Note: the PDK is modified. The flow below ran on IHP SG13G2 with a modified .lib file, in which the cells' delays, pin capacitances and power were randomly rescaled. The results are therefore not those of the original IHP SG13G2. The other PDK files (.lef, .gds, wire RC) are unchanged.

### config.mk
export PLATFORM = ihp-sg13g2
export DESIGN_NAME = multicycle_control_unit
export DESIGN_NICKNAME = d
export VERILOG_FILES = /design/src/rtl/multicycle_control_unit.sv
export SDC_FILE = /design/constraint.sdc
export NUM_CORES = 1
export LEC_CHECK = 0
export ABC_AREA = 1
export BUFFER_PORTS_ARGS = -buffer_cell sg13g2_buf_2
export CAP_MARGIN = 20
export CORE_MARGIN = 17
export CORE_UTILIZATION = 35
export DETAILED_ROUTE_END_ITERATION = 12
export LIB_FILES = /design/modified/sg13g2_stdcell_typ_1p20V_25C.lib
export SLEW_MARGIN = 20
export SYNTH_ARGS = -nofsm -noshare
export SYNTH_HDL_FRONTEND = slang
export SYNTH_SLANG_ARGS = --single-unit
### constraint.sdc
create_clock -name clk -period 1.28 [get_ports clk]
set_clock_uncertainty 0.15 [all_clocks]
set_input_delay 0.32 -clock clk [delete_from_list [all_inputs] [get_ports clk]]
set_output_delay 0.32 -clock clk [all_outputs]
set_load 0.03 [all_outputs]
### src/rtl/multicycle_control_unit.sv
// Multi-cycle MIPS control FSM: sequences fetch/decode/execute/mem/writeback, drives datapath controls.
// Latency: lw 5, sw/R-type/addi 4, beq/j 3 cycles at zero wait; outputs decode combinationally from state.
// Backpressure: holds FETCH/MEMRD/MEMWR while mem_ready is low. MCU_JUMP_EN enables the JUMP state for OP_J.
module multicycle_control_unit #(
    parameter int              OP_W     = 6,
    parameter int              CNT_W    = 16,
    parameter logic [OP_W-1:0] OP_RTYPE = 6'd0,
    parameter logic [OP_W-1:0] OP_LW    = 6'd35,
    parameter logic [OP_W-1:0] OP_SW    = 6'd43,
    parameter logic [OP_W-1:0] OP_BEQ   = 6'd4,
    parameter logic [OP_W-1:0] OP_ADDI  = 6'd8,
    parameter logic [OP_W-1:0] OP_J     = 6'd2
) (
    input  logic             clk,
    input  logic             rst_n,
    input  logic [OP_W-1:0]  opcode,
    input  logic             mem_ready,
    output logic             pc_we,
    output logic             pc_write_cond,
    output logic [1:0]       pc_src,
    output logic             iord,
    output logic             mem_re,
    output logic             mem_we,
    output logic             ir_we,
    output logic             reg_dst,
    output logic             mem_to_reg,
    output logic             rf_we,
    output logic             alu_src_a,
    output logic [1:0]       alu_src_b,
    output logic [1:0]       alu_op,
    output logic             illegal_op,
    output logic [CNT_W-1:0] retired_cnt,
    output logic [3:0]       state
);

    typedef enum logic [3:0] {
        S_IDLE   = 4'd0,
        S_FETCH  = 4'd1,
        S_DECODE = 4'd2,
        S_MEMADR = 4'd3,
        S_MEMRD  = 4'd4,
        S_MEMWB  = 4'd5,
        S_MEMWR  = 4'd6,
        S_EXEC   = 4'd7,
        S_ALUWB  = 4'd8,
        S_BRANCH = 4'd9,
        S_ADDIEX = 4'd10,
        S_ADDIWB = 4'd11
`ifdef MCU_JUMP_EN
        ,
        S_JUMP   = 4'd12
`endif
    } state_t;

    state_t cur_state;
    state_t nxt_state;
    logic   retire;

    logic is_rtype, is_lw, is_sw, is_beq, is_addi, is_j;

    assign is_rtype = (opcode == OP_RTYPE);
    assign is_lw    = (opcode == OP_LW);
    assign is_sw    = (opcode == OP_SW);
    assign is_beq   = (opcode == OP_BEQ);
    assign is_addi  = (opcode == OP_ADDI);
    assign is_j     = (opcode == OP_J);

    assign state = cur_state;

    // State register and retired-instruction counter; reset clears both immediately.
    always_ff @(posedge clk or negedge rst_n) begin
        if (!rst_n) begin
            cur_state   <= S_IDLE;
            retired_cnt <= '0;
        end else begin
            cur_state <= nxt_state;
            if (retire) begin
                retired_cnt <= retired_cnt + CNT_W'(1);
            end
        end
    end

    // Moore output decode plus next-state selection; only FETCH's ir_we/pc_we look at mem_ready.
    always_comb begin
        nxt_state     = cur_state;
        retire        = 1'b0;
        pc_we         = 1'b0;
        pc_write_cond = 1'b0;
        pc_src        = 2'b00;
        iord          = 1'b0;
        mem_re        = 1'b0;
        mem_we        = 1'b0;
        ir_we         = 1'b0;
        reg_dst       = 1'b0;
        mem_to_reg    = 1'b0;
        rf_we         = 1'b0;
        alu_src_a     = 1'b0;
        alu_src_b     = 2'b00;
        alu_op        = 2'b00;
        illegal_op    = 1'b0;
        case (cur_state)
            S_IDLE: begin
                nxt_state = S_FETCH;
            end
            S_FETCH: begin
                // PC + 4 computed while the instruction is read; both commit only on the ready cycle.
                mem_re    = 1'b1;
                alu_src_b = 2'b01;
                ir_we     = mem_ready;
                pc_we     = mem_ready;
                if (mem_ready) begin
                    nxt_state = S_DECODE;
                end
            end
            S_DECODE: begin
                // Branch target precomputed into ALUOut so BRANCH can use it directly.
                alu_src_b = 2'b11;
                if (is_lw || is_sw) begin
                    nxt_state = S_MEMADR;
                end else if (is_rtype) begin
                    nxt_state = S_EXEC;
                end else if (is_beq) begin
                    nxt_state = S_BRANCH;
                end else if (is_addi) begin
                    nxt_state = S_ADDIEX;
`ifdef MCU_JUMP_EN
                end else if (is_j) begin
                    nxt_state = S_JUMP;
`else
                end else if (is_j) begin
                    // Jump support not built in: treat like any unknown opcode.
                    illegal_op = 1'b1;
                    nxt_state  = S_FETCH;
`endif
                end else begin
                    illegal_op = 1'b1;
                    nxt_state  = S_FETCH;
                end
            end
            S_MEMADR: begin
                alu_src_a = 1'b1;
                alu_src_b = 2'b10;
                nxt_state = is_lw ? S_MEMRD : S_MEMWR;
            end
            S_MEMRD: begin
                mem_re = 1'b1;
                iord   = 1'b1;
                if (mem_ready) begin
                    nxt_state = S_MEMWB;
                end
            end
            S_MEMWB: begin
                rf_we      = 1'b1;
                mem_to_reg = 1'b1;
                retire     = 1'b1;
                nxt_state  = S_FETCH;
            end
            S_MEMWR: begin
                mem_we = 1'b1;
                iord   = 1'b1;
                if (mem_ready) begin
                    retire    = 1'b1;
                    nxt_state = S_FETCH;
                end
            end
            S_EXEC: begin
                alu_src_a = 1'b1;
                alu_op    = 2'b10;
                nxt_state = S_ALUWB;
            end
            S_ALUWB: begin
                rf_we     = 1'b1;
                reg_dst   = 1'b1;
                retire    = 1'b1;
                nxt_state = S_FETCH;
            end
            S_BRANCH: begin
                alu_src_a     = 1'b1;
                alu_op        = 2'b01;
                pc_write_cond = 1'b1;
                pc_src        = 2'b01;
                retire        = 1'b1;
                nxt_state     = S_FETCH;
            end
            S_ADDIEX: begin
                alu_src_a = 1'b1;
                alu_src_b = 2'b10;
                nxt_state = S_ADDIWB;
            end
            S_ADDIWB: begin
                rf_we     = 1'b1;
                retire    = 1'b1;
                nxt_state = S_FETCH;
            end
`ifdef MCU_JUMP_EN
            S_JUMP: begin
                pc_we     = 1'b1;
                pc_src    = 2'b10;
                retire    = 1'b1;
                nxt_state = S_FETCH;
            end
`endif
            default: begin
                // Unused encodings recover by restarting instruction fetch.
                nxt_state = S_FETCH;
            end
        endcase
    end

endmodule

### ihp-sg13g2_excerpts/config.mk
# Excerpt of ihp-sg13g2/config.mk
# A value set with ?= is a default, which the design's own settings replace.
export DONT_USE_CELLS += \
sg13g2_lgcp_1 \
sg13g2_sighold \
sg13g2_slgcp_1 \
sg13g2_dfrbp_2
export IO_PLACER_V ?= Metal2
export IO_PLACER_H ?= Metal3
export MIN_ROUTING_LAYER    ?= Metal2
export MAX_ROUTING_LAYER    ?= Metal5
### ihp-sg13g2_excerpts/tech.lef
# Excerpt of ihp-sg13g2/lef/sg13g2_tech.lef
LAYER Metal2
  TYPE ROUTING ;
  DIRECTION VERTICAL ;
  PITCH 0.48 ;
  WIDTH 0.20 ;
END Metal2
LAYER Metal3
  TYPE ROUTING ;
  DIRECTION HORIZONTAL ;
  PITCH 0.42 ;
  WIDTH 0.20 ;
END Metal3
LAYER Metal4
  TYPE ROUTING ;
  DIRECTION VERTICAL ;
  PITCH 0.48 ;
  WIDTH 0.20 ;
END Metal4
LAYER Metal5
  TYPE ROUTING ;
  DIRECTION HORIZONTAL ;
  PITCH 0.42 ;
  WIDTH 0.20 ;
END Metal5
# Excerpt of ihp-sg13g2/lef/sg13g2_stdcell.lef
SITE CoreSite
  CLASS CORE ;
  SIZE 0.48 BY 3.78 ;
END CoreSite
### ihp-sg13g2_excerpts/setRC.tcl
# Excerpt of ihp-sg13g2/setRC.tcl
# Resistance in kohm and capacitance in pF, per um of wire. Final timing uses extracted values instead.
set_layer_rc -layer Metal2 -resistance 2.53519E-03 -capacitance 1.69121E-04
set_layer_rc -layer Metal3 -resistance 1.54329E-03 -capacitance 1.82832E-04
set_layer_rc -layer Metal4 -resistance 6.31424E-04 -capacitance 1.66454E-04
set_layer_rc -layer Metal5 -resistance 6.84051E-04 -capacitance 8.57431E-05
set_wire_rc -signal -resistance 2.07259E-03 -capacitance 1.73072E-04
set_wire_rc -clock -resistance 2.48603E-03 -capacitance 1.44812E-04
### ihp-sg13g2_excerpts/modified/cells.lib
/* Modified .lib (not the original IHP SG13G2 values) */
/* Excerpt of the modified library that the flow read. It holds, for a selection of cell families,
   the type with the most total area after synthesis of the first run. It also covers part of the
   worst setup path after layout of the first run. Some of that path's arcs have their delay table,
   with only the index points near the path's slews and loads. Further tables are examples, with
   their first few index points only. Everything else is left out. */
/* /design/modified/sg13g2_stdcell_typ_1p20V_25C.lib (modified) */
library (sg13g2_stdcell_typ_1p20V_25C) {
  delay_model : table_lookup;
  capacitive_load_unit (1,pf);
  leakage_power_unit : "1pW";
  time_unit : "1ns";
  voltage_unit : "1V";
  input_threshold_pct_fall : 50;
  input_threshold_pct_rise : 50;
  nom_voltage : 1.2;
  output_threshold_pct_fall : 50;
  output_threshold_pct_rise : 50;
  slew_lower_threshold_pct_fall : 20;
  slew_lower_threshold_pct_rise : 20;
  slew_upper_threshold_pct_fall : 80;
  slew_upper_threshold_pct_rise : 80;
  power_lut_template (POWER_7x7ds1) {
    variable_1 : input_transition_time;
    variable_2 : total_output_net_capacitance;
  }
  lu_table_template (TIMING_DELAY_7x7ds1) {
    variable_1 : input_net_transition;
    variable_2 : total_output_net_capacitance;
  }
  power_lut_template (passive_POWER_7x1ds1) {
    variable_1 : input_transition_time;
  }
  cell (sg13g2_a21o_1) {
    area : 12.7008;
    cell_leakage_power : 110.807;
    pin (X) {
      direction : "output";
      function : "((A1*A2)+B1)";
      max_capacitance : 0.3;
      timing () {
        related_pin : "A1";
        timing_sense : positive_unate;
        timing_type : combinational;
        cell_rise (TIMING_DELAY_7x7ds1) {
          index_1 ("0.0186, 0.0966, 0.174");
          index_2 ("0.001, 0.0234");
          values ( \
            "0.121153, 0.22719", \
            "0.174964, 0.281188", \
            "0.2131, 0.321009" \
          );
        }
      }
    }
    pin (A1) {
      direction : "input";
      capacitance : 0.00222842;
    }
    pin (A2) {
      direction : "input";
      capacitance : 0.00230202;
    }
    pin (B1) {
      direction : "input";
      capacitance : 0.00215794;
    }
  }
  cell (sg13g2_and2_1) {
    area : 9.072;
    cell_leakage_power : 88.0704;
    pin (X) {
      direction : "output";
      function : "(A*B)";
      max_capacitance : 0.3;
      timing () {
        related_pin : "A";
        timing_sense : positive_unate;
        timing_type : combinational;
        cell_rise (TIMING_DELAY_7x7ds1) {
          index_1 ("0.0186, 0.0966");
          index_2 ("0.001, 0.0234, 0.039");
          values ( \
            "0.0583418, 0.118872, 0.157331", \
            "0.0866687, 0.148056, 0.186447" \
          );
        }
      }
    }
    pin (A) {
      direction : "input";
      capacitance : 0.00249171;
    }
    pin (B) {
      direction : "input";
      capacitance : 0.0024854;
    }
  }
  cell (sg13g2_buf_1) {
    area : 7.2576;
    cell_leakage_power : 67.2934;
    pin (X) {
      direction : "output";
      function : "A";
      max_capacitance : 0.3;
      timing () {
        related_pin : "A";
        timing_sense : positive_unate;
        timing_type : combinational;
        cell_rise (TIMING_DELAY_7x7ds1) {
          index_1 ("0.0966, 0.174, 0.3294");
          index_2 ("0.001, 0.0234");
          values ( \
            "0.083804, 0.15072", \
            "0.104826, 0.172487", \
            "0.134237, 0.204731" \
          );
        }
        cell_fall (TIMING_DELAY_7x7ds1) {
          index_1 ("0.0186, 0.0966");
          index_2 ("0.001, 0.0234");
          values ( \
            "0.0532253, 0.10897", \
            "0.0863361, 0.143557" \
          );
        }
      }
    }
    pin (A) {
      direction : "input";
      capacitance : 0.00208232;
    }
  }
  cell (sg13g2_dfrbpq_1) {
    area : 48.9888;
    cell_leakage_power : 331.835;
    pin (Q) {
      direction : "output";
      function : "IQ";
      max_capacitance : 0.3;
    }
    pin (CLK) {
      direction : "input";
      capacitance : 0.00185569;
      internal_power () {
        rise_power (passive_POWER_7x1ds1) {
          index_1 ("0.0186, 0.0966, 0.174");
          values ( \
            "0.0110468, 0.0106605, 0.0106869" \
          );
        }
      }
    }
    pin (D) {
      direction : "input";
      capacitance : 0.000951145;
    }
    pin (RESET_B) {
      direction : "input";
      capacitance : 0.00340806;
    }
    ff (IQ,IQN) {
      clear : "RESET_B'";
      clocked_on : "CLK";
      next_state : "D";
    }
  }
  cell (sg13g2_dfrbpq_2) {
    area : 50.8032;
    pin (Q) {
      direction : "output";
      function : "IQ";
      max_capacitance : 0.6;
      timing () {
        related_pin : "CLK";
        timing_sense : non_unate;
        timing_type : rising_edge;
        cell_rise (TIMING_DELAY_7x7ds1) {
          index_1 ("0.0186, 0.0966");
          index_2 ("0.001, 0.0468");
          values ( \
            "0.224422, 0.320588", \
            "0.274738, 0.370892" \
          );
        }
      }
    }
    pin (CLK) {
      direction : "input";
      capacitance : 0.00186197;
    }
    pin (D) {
      direction : "input";
      capacitance : 0.000953598;
    }
    pin (RESET_B) {
      direction : "input";
      capacitance : 0.00343758;
    }
    ff (IQ,IQN) {
      clear : "RESET_B'";
      clocked_on : "CLK";
      next_state : "D";
    }
  }
  cell (sg13g2_inv_1) {
    area : 5.4432;
    cell_leakage_power : 56.0728;
    pin (Y) {
      direction : "output";
      function : "!(A)";
      max_capacitance : 0.3;
      internal_power () {
        related_pin : "A";
        rise_power (POWER_7x7ds1) {
          index_1 ("0.0186, 0.0966");
          index_2 ("0.001, 0.0234");
          values ( \
            "0.0012147, 0.00156202", \
            "0.00121434, 0.00136868" \
          );
        }
      }
    }
    pin (A) {
      direction : "input";
      capacitance : 0.00215059;
    }
  }
  cell (sg13g2_inv_4) {
    area : 10.8864;
    pin (Y) {
      direction : "output";
      function : "!(A)";
      max_capacitance : 1.2;
      timing () {
        related_pin : "A";
        timing_sense : negative_unate;
        timing_type : combinational;
        cell_rise (TIMING_DELAY_7x7ds1) {
          index_1 ("0.0186, 0.0966");
          index_2 ("0.001, 0.0936");
          values ( \
            "0.0152061, 0.0768127", \
            "0.0282701, 0.11541" \
          );
        }
      }
    }
    pin (A) {
      direction : "input";
      capacitance : 0.00841583;
    }
  }
  cell (sg13g2_mux2_1) {
    area : 18.144;
    cell_leakage_power : 248.802;
    pin (X) {
      direction : "output";
      function : "(!S*A0)+(S*A1)";
      max_capacitance : 0.3;
      timing () {
        related_pin : "A0";
        timing_sense : positive_unate;
        timing_type : combinational;
        cell_rise (TIMING_DELAY_7x7ds1) {
          index_1 ("0.0186, 0.0966, 0.174");
          index_2 ("0.001, 0.0234, 0.039");
          values ( \
            "0.0793178, 0.150218, 0.194784", \
            "0.114972, 0.186207, 0.23087", \
            "0.139235, 0.211366, 0.256173" \
          );
        }
      }
    }
    pin (A0) {
      direction : "input";
      capacitance : 0.00222444;
    }
    pin (A1) {
      direction : "input";
      capacitance : 0.00230769;
    }
    pin (S) {
      direction : "input";
      capacitance : 0.00404025;
    }
  }
  cell (sg13g2_nand2_1) {
    area : 7.2576;
    cell_leakage_power : 51.1847;
    pin (Y) {
      direction : "output";
      function : "!(A*B)";
      max_capacitance : 0.3;
      internal_power () {
        related_pin : "B";
        rise_power (POWER_7x7ds1) {
          index_1 ("0.0186, 0.0966, 0.174");
          index_2 ("0.001, 0.0234");
          values ( \
            "0.0017647, 0.00189817", \
            "0.00162669, 0.00177502", \
            "0.00173194, 0.00171923" \
          );
        }
      }
    }
    pin (A) {
      direction : "input";
      capacitance : 0.00196243;
    }
    pin (B) {
      direction : "input";
      capacitance : 0.00202512;
    }
  }
  cell (sg13g2_nand2_2) {
    area : 10.8864;
    pin (Y) {
      direction : "output";
      function : "!(A*B)";
      max_capacitance : 0.6;
      timing () {
        related_pin : "B";
        timing_sense : negative_unate;
        timing_type : combinational;
        cell_fall (TIMING_DELAY_7x7ds1) {
          index_1 ("0.0186, 0.0966");
          index_2 ("0.001, 0.0468, 0.078");
          values ( \
            "0.0315274, 0.125194, 0.187696", \
            "0.0539142, 0.159944, 0.223119" \
          );
        }
      }
    }
    pin (A) {
      direction : "input";
      capacitance : 0.0038023;
    }
    pin (B) {
      direction : "input";
      capacitance : 0.00388493;
    }
  }
  cell (sg13g2_nor2_1) {
    area : 7.2576;
    cell_leakage_power : 48.9249;
    pin (Y) {
      direction : "output";
      function : "!(A+B)";
      max_capacitance : 0.3;
    }
    pin (A) {
      direction : "input";
      capacitance : 0.0022501;
    }
    pin (B) {
      direction : "input";
      capacitance : 0.0021601;
    }
  }
  cell (sg13g2_nor2_2) {
    area : 10.8864;
    pin (Y) {
      direction : "output";
      function : "!(A+B)";
      max_capacitance : 0.3;
      timing () {
        related_pin : "B";
        timing_sense : negative_unate;
        timing_type : combinational;
        cell_rise (TIMING_DELAY_7x7ds1) {
          index_1 ("0.0186, 0.0966");
          index_2 ("0.001, 0.0234, 0.039");
          values ( \
            "0.0400686, 0.128119, 0.187018", \
            "0.0665445, 0.171882, 0.232103" \
          );
        }
      }
    }
    pin (A) {
      direction : "input";
      capacitance : 0.00429446;
    }
    pin (B) {
      direction : "input";
      capacitance : 0.0041472;
    }
  }
  cell (sg13g2_o21ai_1) {
    area : 9.072;
    cell_leakage_power : 119.042;
    pin (Y) {
      direction : "output";
      function : "!((A1+A2)*B1)";
      max_capacitance : 0.3;
      timing () {
        related_pin : "A1";
        timing_sense : negative_unate;
        timing_type : combinational;
        cell_rise (TIMING_DELAY_7x7ds1) {
          index_1 ("0.0186, 0.0966, 0.174");
          index_2 ("0.001, 0.0234, 0.039");
          values ( \
            "0.0775361, 0.259407, 0.383941", \
            "0.110604, 0.296997, 0.42186", \
            "0.132105, 0.329167, 0.454487" \
          );
        }
      }
    }
    pin (A1) {
      direction : "input";
      capacitance : 0.00286582;
    }
    pin (A2) {
      direction : "input";
      capacitance : 0.00283951;
    }
    pin (B1) {
      direction : "input";
      capacitance : 0.00272819;
    }
  }
  cell (sg13g2_tielo) {
    area : 7.2576;
    cell_leakage_power : 53.7986;
    pin (L_LO) {
      direction : "output";
      function : "0";
    }
  }
  cell (sg13g2_xnor2_1) {
    area : 14.5152;
    cell_leakage_power : 118.808;
    pin (Y) {
      direction : "output";
      function : "!(A^B)";
      max_capacitance : 0.3;
      timing () {
        related_pin : "A";
        timing_sense : non_unate;
        timing_type : combinational;
        cell_rise (TIMING_DELAY_7x7ds1) {
          index_1 ("0.0186, 0.0966, 0.174");
          index_2 ("0.001, 0.0234");
          values ( \
            "0.084314, 0.288943", \
            "0.127004, 0.338804", \
            "0.153523, 0.381869" \
          );
        }
      }
    }
    pin (A) {
      direction : "input";
      capacitance : 0.00427256;
    }
    pin (B) {
      direction : "input";
      capacitance : 0.00386712;
    }
  }
}
(results with the modified .lib)
Cells and area after synthesis of the first run, for the excerpt's cell types:

Cells by type
* dfrbpq_1: count 20, area 979.8 µm²
* inv_1: count 35, area 190.5 µm²
* nand2_1: count 26, area 188.7 µm²
* xnor2_1: count 8, area 116.1 µm²
* nand2_2: count 8, area 87.1 µm²
* nor2_1: count 10, area 72.6 µm²
* o21ai_1: count 8, area 72.6 µm²
* buf_1: count 4, area 29.0 µm²
* inv_4: count 2, area 21.8 µm²
* mux2_1: count 1, area 18.1 µm²
* a21o_1: count 1, area 12.7 µm²
* and2_1: count 1, area 9.1 µm²
* tielo: count 1, area 7.3 µm²
* other types (8): count 44, area 444.5 µm²
* all cells: count 169, area 2249.9 µm²

Slew, load and delay along the final worst setup path of the first run:

Loads are pin plus wire capacitance. Wire resistance can move a delay away from a plain table lookup.

* path kind: reg-to-output
* launch clock arrival: 0.1788 ns

Arc by arc
* dfrbpq_2: timing arc CLK -> Q, transitions rise -> rise, wire delay to the input 0.0000 ns, slew at the input 0.0342 ns, output load 0.0258 pF, arc delay 0.2866 ns
* nand2_2: timing arc B -> Y, transitions rise -> fall, wire delay to the input 0.0002 ns, slew at the input 0.0856 ns, output load 0.0139 pF, arc delay 0.0800 ns
* buf_1: timing arc A -> X, transitions fall -> fall, wire delay to the input 0.0001 ns, slew at the input 0.0535 ns, output load 0.0050 pF, arc delay 0.0780 ns
* nor2_2: timing arc B -> Y, transitions fall -> rise, wire delay to the input 0.0000 ns, slew at the input 0.0263 ns, output load 0.0156 pF, arc delay 0.1012 ns
* buf_1: timing arc A -> X, transitions rise -> rise, wire delay to the input 0.0001 ns, slew at the input 0.1034 ns, output load 0.0050 pF, arc delay 0.0976 ns
* nand2_2: timing arc A -> Y, transitions rise -> fall, wire delay to the input 0.0000 ns, slew at the input 0.0331 ns, output load 0.0106 pF, arc delay 0.0502 ns
* inv_4: timing arc A -> Y, transitions fall -> rise, wire delay to the input 0.0001 ns, slew at the input 0.0418 ns, output load 0.0246 pF, arc delay 0.0365 ns
* buf_8: timing arc A -> X, transitions rise -> rise, wire delay to the input 0.0005 ns, slew at the input 0.0319 ns, output load 0.0395 pF, arc delay 0.0778 ns

* arrival time: 0.9888 ns
* required time: 0.8100 ns
* slack: -0.1788 ns

(results with the modified .lib)
==> results of run 1 <==
==> through the flow <==
step	std cells	hold WS, ns	area (µm²)	setup TNS [ns]
final	289	0.245	3820	-2.91
after detailed placement	260	0.202	3020	-0.788
after floorplan	169	0.293	2290	-0.681
after global routing	289	0.253	3820	-6.14
after CTS	278	0.247	3560	-2.41
after global placement	260	0.195	3020	-0.700
==> power breakdown <==
| part | switching, mW | internal [mW] | total [mW] |
|---|---|---|---|
| registers | 0.0510 | 1.04 | 1.09 |
| clock network | 0.128 | 0.159 | 0.287 |
| logic | 0.890 | 0.904 | 1.79 |
==> final timing paths <==
kind	slack, ns	endpoint	startpoint
max	-0.18	ir_we	state[0]
min	0.24	retired_cnt[15]	retired_cnt[14]
max reg2reg	-0.14	retired_cnt[15]	state[2]
min reg2reg	0.24	retired_cnt[15]	retired_cnt[14]
max in group asynchronous	0.51	retired_cnt[6]	rst_n
min in group asynchronous	0.25	retired_cnt[1]	rst_n
==> synth_stat cells (all sizes together), types with 4 or more instances <==
library cell	instances
buf	4
dfrbpq	20
inv	44
nand2	34
nand2b	7
nand3	12
nand3b	5
nand4	6
nor2	10
o21ai	8
xnor2	8
xor2	4
==> flip-flops by register name, indices dropped and copies added (netlist names) <==
register,count
retired_cnt,16
state,4
==> routing by layer <==
layer / vias to the layer above / part of all wire (%) / global-route usage (%)
Metal2: 601 / 60 / 16.1
Metal1: 765 / - / -
Metal3: 7 / 39 / 8.28
Metal5: - / 0 / 0
Metal4: 0 / 1.1 / 0
==> logic make-up (layout without fill, tap and decap cells) <==
| group | Yosys count | after routing |
|---|---|---|
| XOR/XNOR | 12 | 12 |
| other | 1 | 1 |
| buffers and inverters | 48 | 168 |
| flip-flops | 20 | 20 |
| multiplexers | 1 | 1 |
| AO/OA/AOI/OAI | 9 | 9 |
| AND/OR/NAND/NOR | 78 | 78 |
==> worst max-delay path: cells and delay by family, from the launching register on <==
family / cells / cell delay [ns]
AND/OR/NAND/NOR: 3 / 0.23
flip-flops: 1 / 0.29
buffers and inverters: 4 / 0.30
==> what timing repair did <==
action	4_1_cts	5_1_grt
setup buffers	11	18
hold buffers	0	0
endpoints found under the setup margin	27	35
pin swaps	8	8
resized for setup	58	34
==> layout by cell type, fill, tap and decap left out <==
cell type  netlist  layout
nand2_1         26      16
nand4_1          6       6
dfrbpq_1        20      15
nand3b_1         5       5
dfrbpq_2         0       5
buf_4            0       5
tielo            1       1
inv_4            2       3
inv_2            7      14
inv_1           35      25
o21ai_1          8       8
buf_16           0       4
xor2_1           4       4
a21o_2           0       1
nor2_1          10       1
nor2b_2          1       1
nand2b_1         7       7
nor2_2           0       9
nor4_1           2       1
mux2_1           1       1
nor4_2           0       1
buf_8            0      18
and2_1           1       1
nand2_2          8      18
nand3_1         12      12
xnor2_1          8       8
buf_2            0      43
buf_1            4      54
inv_8            0       2
==> final cells by class <==
type,count,area [µm²],area share [%]
repair buffers,116,1370,35.8
multi-input cells,100,1050,27.6
flip-flops and latches,20,989,25.9
inverters,44,307,8.04
clock buffers,8,94.3,2.47
tie cells,1,7.26,0.190
==> results.cfg, run 1 <==
[drt]
wl_metal2_um = 3260
routedWlPerCell_um = 18.8
viasPerCell = 4.75
antenna_left = 0
drc = 0
routed_wl_um = 5420
wl_metal3_um = 2110
wl_metal4_um = 57
vias = 1373
drt-pass1-iter-count = 4
drtIter0Drc = 32

[worst_setup_path]
worstPathRequired_ns = 0.81
criticalPathCategory = register to primary output
worstPathCellList = nand2_2 > buf_1 > nor2_2 > buf_1 > nand2_2 > inv_4 > buf_8
cp-start-kind = register
reg2reg_depth = 13
slowest_delay_ns = 0.29
worst_ep_arrival_time_ns = 0.99
worstPathMaxFanout = 3
crit_path_top_delay_cell = dfrbpq_2
worstSetupEndpointType = primary output

[timing]
rsz0062_at_grt = true
timing.slew.headroom_pct = 89.9
period_minus_slack_ns = 1.46
max_freq_ghz = 0.686
worst_pin_slew_ns = 0.254
fanout_violations = 0
fin_crit_sh_pct = 114
setup_viol = 30
hold_violations = 0
layout_setup_ws_ns = -0.179
final_max_slew_viol_count = 0

[cells_and_area]
area_delta_synth_final_pct = 69.6
antenna_cells = 0
fin_nets = 297
final_layout_size_suffix_gt1_share_pct = 42.9
fillers = 313
final_util_pct = 63.3

[min_path]
hp-class = register to register
hold_depth = 2

[logic_synthesis]
synthMuxAreaShare_pct = 0.806
syn_area_um2 = 2250
post-synth-top-area-cell = dfrbpq_1
seq_area_frac_synth_pct = 43.5
synth-compound-area-share_pct = 3.79
yosysWarnings = 1
synth_top_flop_cell = dfrbpq_1
synthTopCellsByArea = dfrbpq_1, inv_1, nand2_1, xnor2_1, nand3_1
synthSimpleGateAreaFrac_pct = 30.8
synth_seq_cells = 20
synthCells = 169
syn-num-nets = 178
yosysUniqueCellTypes = 21
synth_comb_area_leader = simple AND/OR/NAND/NOR gates
synth.top_cell.area_share_pct = 43.5
synthXorXnorAreaFrac_pct = 7.74
syn_area_per_cell_um2 = 13.3

[flow_run]
drv_cap = 0

[floorplan]
die_h_um = 114
die_w_um = 114
row_count = 20
boundaryPins = 46
fp.coreArea_um2 = 6020
die_area_um2 = 13000
start_util_pct = 37.3
taps = 0

[global_routing]
antenna_found_initial = 0
grt_use_total_pct = 5.86
grt_pass1_wl_um = 8610
grt.overflow.total = 0
grt_max_degree = 9
grt_pass1_vias = 1411

[status]
violations = negative setup slack
status = finished with violations

[power]
ir_worst_vdd_mv = 6.57
p_leak_nw = 144
power.density_nw_per_um2 = 832
p_total_mw = 3.17

[placement]
dp_slack_ns = -0.140
portBuffers = 44
dp_hpwl_um = 3870
globalplace.congestion = 0.486

[clock_tree]
cts_tree = done
numCtsBuffers = 5
root_buffer = buf_4
cts.clk_slew.worst_paths_ns = 0.04
clk_path_buf_depth = 2
cts.sinks = 20
clkLatencyLatePin_ns = 0.19
cts_htree_levels = 2
Note: power is estimated with default switching activity, not from simulation.
==> inputs of run 2 (changes only) <==
--- a/config.mk
+++ b/config.mk
@@ -9,9 +9,11 @@
 export BUFFER_PORTS_ARGS = -buffer_cell sg13g2_buf_2
 export CAP_MARGIN = 20
 export CORE_MARGIN = 17
-export CORE_UTILIZATION = 35
+export CORE_UTILIZATION = 46
 export DETAILED_ROUTE_END_ITERATION = 12
 export LIB_FILES = /design/modified/sg13g2_stdcell_typ_1p20V_25C.lib
+export PLACE_DENSITY = 0.76
+export SKIP_LAST_GASP = 1
 export SLEW_MARGIN = 20
 export SYNTH_ARGS = -nofsm -noshare
 export SYNTH_HDL_FRONTEND = slang
(results with the modified .lib)
==> run 2 against run 1 <==
  * The flow still finishes with violations (negative setup slack)
  * Wire length is 32% higher
  * First-iteration DRC count grew to 3.9 times the previous value
  * Combinational power is 9% higher
  * Final cell count is 4.5% lower
  * Via count is 16% higher
  * Global-route usage is 1.9 points higher
  * Worst hold slack worse by 0.026 ns
  * Critical path type unchanged
  * Largest cell class unchanged
  * Highest routed layer unchanged
==> results.cfg, run 2 (synthesized netlist as in run 1, its figures left out) <==
[worst_setup_path]
r2r_start = state[3]
reg2reg_to = state[0]
startpoint = state[3]
cp-start-kind = register
criticalPathCategory = register to primary output
worstPathRequired_ns = 0.81
worstPathCellList = buf_1 > nor2_2 > inv_2 > buf_8 > nor4_2 > buf_2
crit_path_top_delay_cell = dfrbpq_2
slowest_delay_ns = 0.27
reg2reg_depth = 9
rrSetupSlack_ns = -0.21
worst_ep_arrival_time_ns = 1.12
worstPathMaxFanout = 5
worstSetupEndpointType = primary output

[floorplan]
die_area_um2 = 10800
die_h_um = 104
start_util_pct = 50.3
die_w_um = 104
taps = 0
fp.coreArea_um2 = 4470
boundaryPins = 46
row_count = 17

[timing]
hold_violations = 0
max_freq_ghz = 0.630
timing.slew.headroom_pct = 92.2
final_max_slew_viol_count = 0
rsz0062_at_grt = true
period_minus_slack_ns = 1.59
worst_pin_slew_ns = 0.196
fin_crit_sh_pct = 124
layout_setup_ws_ns = -0.306
setup_viol = 34
final.setup.tns_ns = -5.12
fanout_violations = 0

[min_path]
hp-class = register to register
whs_endpoint = retired_cnt[15]
hold_depth = 2
min_from = retired_cnt[15]

[clock_tree]
cts.clk_slew.worst_paths_ns = 0.04
clkLatencyLatePin_ns = 0.18
cts_tree = done
numCtsBuffers = 5
cts_htree_levels = 2
root_buffer = buf_4
hold_buffers = 0
cts.sinks = 20
clk_path_buf_depth = 2

[cells_and_area]
antenna_cells = 0
final_layout_size_suffix_gt1_share_pct = 42.8
fin_nets = 284
register_area_um2 = 987
area_delta_synth_final_pct = 67.0
multiInputGateArea_um2 = 1050
top_register = retired_cnt
largest_register_ffs = 16
layout_common_cells = buf_1, buf_2, inv_1
layout_commonest_cell = buf_1
final_cell_area_um2 = 3760
fillers = 133

[global_routing]
grt_pass1_wl_um = 9380
grt_use_total_pct = 7.78
grt_pass1_vias = 1371
grt.overflow.total = 0
antenna_found_initial = 0
grt_max_degree = 9

[power]
power.density_nw_per_um2 = 890
ir_worst_vdd_mv = 13.3
p_leak_nw = 68.6

[status]
status = finished with violations
violations = negative setup slack

[flow_run]
drv_cap = 0

[drt]
viasPerCell = 5.76
vias = 1590
routedWlPerCell_um = 26.0
routed_wl_um = 7170
drtIter0Drc = 124
antenna_left = 0
drt-pass1-iter-count = 4
drc = 0

[placement]
postPlaceCellArea_um2 = 2940
globalplace.congestion = 0.508
portBuffers = 44
dp_hpwl_um = 4130
## run 2: cell types whose count changed in the layout (fill, tap and decap cells not counted), sizes merged
cell,change
buf,-13
## run 2: report_power, final
part	switching [mW]	internal (mW)	total [mW]
Clock	0.125	0.159	0.285
Sequential	0.0638	1.04	1.10
Combinational	0.999	0.959	1.96
Total	1.19	2.16	3.35
## run 2: layout make-up
cell class / instances / share of cell area (%)
timing repair buffer: 103 / 35.1
multi-input combinational: 100 / 28.0
sequential: 20 / 26.3
inverter: 44 / 7.97
clock buffer: 8 / 2.51
tie: 1 / 0.193
## run 2: critical path, delay by kind of cell, from the launching register on
| kind | cells | cell delay (ns) |
|---|---|---|
| simple gates | 2 | 0.27 |
| flops | 1 | 0.27 |
| buf+inv | 4 | 0.39 |
## run 2: worst max-delay path by stage
stage | end | slack, ns | cells past startpoint
CTS | illegal_op | -0.15 | 5
finish | illegal_op | -0.31 | 6
floorplan | retired_cnt[12] | -0.11 | 10
global route | illegal_op | -0.37 | 6
global placement | illegal_op | -0.10 | 6
detailed placement | illegal_op | -0.18 | 6
## run 2: timing repair
action                                 4_1_cts  5_1_grt
pin swaps                                    4       14
resized for setup                           51       40
endpoints found under the hold margin        0        0
setup endpoints to repair                   25       35
setup buffers                               11       13
## run 2: per-stage QoR
step / hold slack [ns] / std cells / setup slack [ns] / util [%] / power, mW
final: 0.219 / 276 / -0.306 / 84.0 / 3.35
after global routing: 0.266 / 276 / -0.370 / 84.0 / 3.51
after CTS: 0.218 / 268 / -0.145 / 75.9 / 2.83
after global placement: 0.195 / 250 / -0.104 / 65.8 / 2.21
after detailed placement: 0.202 / 250 / -0.180 / 65.8 / 2.24
after floorplan: 0.293 / 169 / -0.108 / - / 1.78
## run 2: routing by layer
metal / global-route usage, % / vias up / wire (µm) / share of wire [%]
Metal1: - / 742 / - / -
Metal2: 23.5 / 747 / 4030 / 56
Metal3: 9.46 / 101 / 2600 / 36
Metal4: 0 / 0 / 543 / 7.6
Metal5: 0 / - / 0 / 0
==> inputs of run 3 (changes only) <==
--- a/config.mk
+++ b/config.mk
@@ -12,6 +12,7 @@
 export CORE_UTILIZATION = 46
 export DETAILED_ROUTE_END_ITERATION = 12
 export LIB_FILES = /design/modified/sg13g2_stdcell_typ_1p20V_25C.lib
+export MAX_ROUTING_LAYER = Metal4
 export PLACE_DENSITY = 0.76
 export SKIP_LAST_GASP = 1
 export SLEW_MARGIN = 20
(results with the modified .lib)
==> run 3 against run 2 <==
  * The flow still finishes with violations (negative setup slack)
  * Flip-flop and latch count unchanged
  * Combinational power about the same
  * First-iteration DRC count decreased by 8.1%
  * Sequential share of layout area unchanged
  * Cell area unchanged
  * Worst hold slack about the same
  * Critical path depth unchanged
  * Largest power group unchanged
==> results.cfg, run 3 (synthesized netlist as in run 1, its figures left out) <==
[status]
status = finished with violations
violations = negative setup slack

[timing]
setup_viol = 34
timing.slew.headroom_pct = 92.5
hold_violations = 0
fanout_violations = 0
rsz0062_at_grt = true
max_freq_ghz = 0.633
final_max_slew_viol_count = 0
holdWs_ns = 0.219
worst_pin_slew_ns = 0.187
fin_crit_sh_pct = 123
layout_setup_ws_ns = -0.299
period_minus_slack_ns = 1.58

[floorplan]
die_w_um = 104
start_util_pct = 50.3
boundaryPins = 46
row_count = 17
taps = 0
die_area_um2 = 10800
die_h_um = 104
fp.coreArea_um2 = 4470

[clock_tree]
root_buffer = buf_4
cts_tree = done
cts_htree_levels = 2
clk_path_buf_depth = 2
hold_buffers = 0
cts.sinks = 20
cts.clk_slew.worst_paths_ns = 0.04
numCtsBuffers = 5
clkLatencyLatePin_ns = 0.18

[min_path]
hp-class = register to register

[cells_and_area]
area_delta_synth_final_pct = 67.0
final_util_pct = 84.0
largest_register_ffs = 16
layout_commonest_cell = buf_1
top_register = retired_cnt
final_layout_size_suffix_gt1_share_pct = 42.8
fin_nets = 284
layout_common_cells = buf_1, buf_2, inv_1
final_cell_area_um2 = 3760
antenna_cells = 0

[global_routing]
grt_use_total_pct = 10.9
grt_pass1_wl_um = 9410
grt_max_degree = 9
antenna_found_initial = 0
grt_pass1_vias = 1378
grt.overflow.total = 0

[power]
internal-power_mw = 2.16
power.switching_mw = 1.19
switching_share_pct = 35.5
seqPwrFrac_pct = 33.0
p_clk_share_pct = 8.6
ir_worst_vdd_mv = 13.3
p_leak_nw = 68.6
combPwrFrac_pct = 58.4
power.density_nw_per_um2 = 890

[worst_setup_path]
worstPathRequired_ns = 0.81
cp-start-kind = register
worstPathMaxFanout = 5
criticalPathCategory = register to primary output
worst_ep_arrival_time_ns = 1.11
worstSetupEndpointType = primary output

[drt]
drt-pass1-iter-count = 4
drtIter0Drc = 114
routed_wl_um = 7210
routedWlPerCell_um = 26.1
antenna_left = 0
vias = 1580
drc = 0
viasPerCell = 5.72

[placement]
dp_slack_ns = -0.180
postPlaceCellArea_um2 = 2940
dp_hpwl_um = 4130
portBuffers = 44
globalplace.congestion = 0.631

[flow_run]
drv_cap = 0
-- run 3: worst max-delay path: stages (launching register included) --
cell and delay (ns):
dfrbpq_2 0.27, buf_1 0.08, nor2_2 0.07, inv_2 0.05, buf_8 0.09, nor4_2 0.20
buf_2 0.17
-- run 3: final cells by class --
type | instances | area (µm²)
repair buffers | 103 | 1320
multi-input cells | 100 | 1050
flip-flops and latches | 20 | 987
fillers | 133 | 715
inverters | 44 | 299
clock buffers | 8 | 94.3
tie cells | 1 | 7.26
-- run 3: per-layer routing --
layer	GRT usage [%]	wire, µm	part of all wire, %
Metal2	23.6	4080	57
Metal3	9.46	2580	36
Metal4	0	541	7.5
Metal5	-	0	0
-- run 3: power by group through the flow --
stage	clock, mW	sequential [mW]	combinational [mW]
floorplan	0	1.24	0.539
global placement	0	1.09	1.12
detailed placement	0	1.09	1.15
CTS	0.282	1.09	1.45
global route	0.318	1.11	2.09
finish	0.288	1.10	1.95
-- run 3: path summary, 6_finish.rpt --
path	slack (ns)	startpoint	cells after the start	endpoint
max in group asynchronous	0.46	rst_n	2	retired_cnt[8]
worst max-delay path	-0.30	state[3]	6	illegal_op
worst min register to register	0.22	retired_cnt[15]	2	retired_cnt[15]
worst max register to register	-0.22	retired_cnt[2]	11	retired_cnt[13]
min in group asynchronous	0.26	rst_n	1	retired_cnt[3]
worst min-delay path	0.22	retired_cnt[15]	2	retired_cnt[15]
-- run 3: what timing repair did --
item	in CTS	in global routing
gates cloned	0	0
endpoints found under the setup margin	25	35
pin swaps	4	14
gates resized for setup	51	40
setup buffers	11	13
-- run 3: metrics by stage --
step,instances,power [mW],setup TNS (ns)
5_1_grt,276,3.51,-7.53
2_1_floorplan,169,1.78,-0.681
3_3_place_gp,250,2.21,-0.180
3_5_place_dp,250,2.24,-0.526
6_report,276,3.34,-5.07
4_1_cts,268,2.83,-1.49
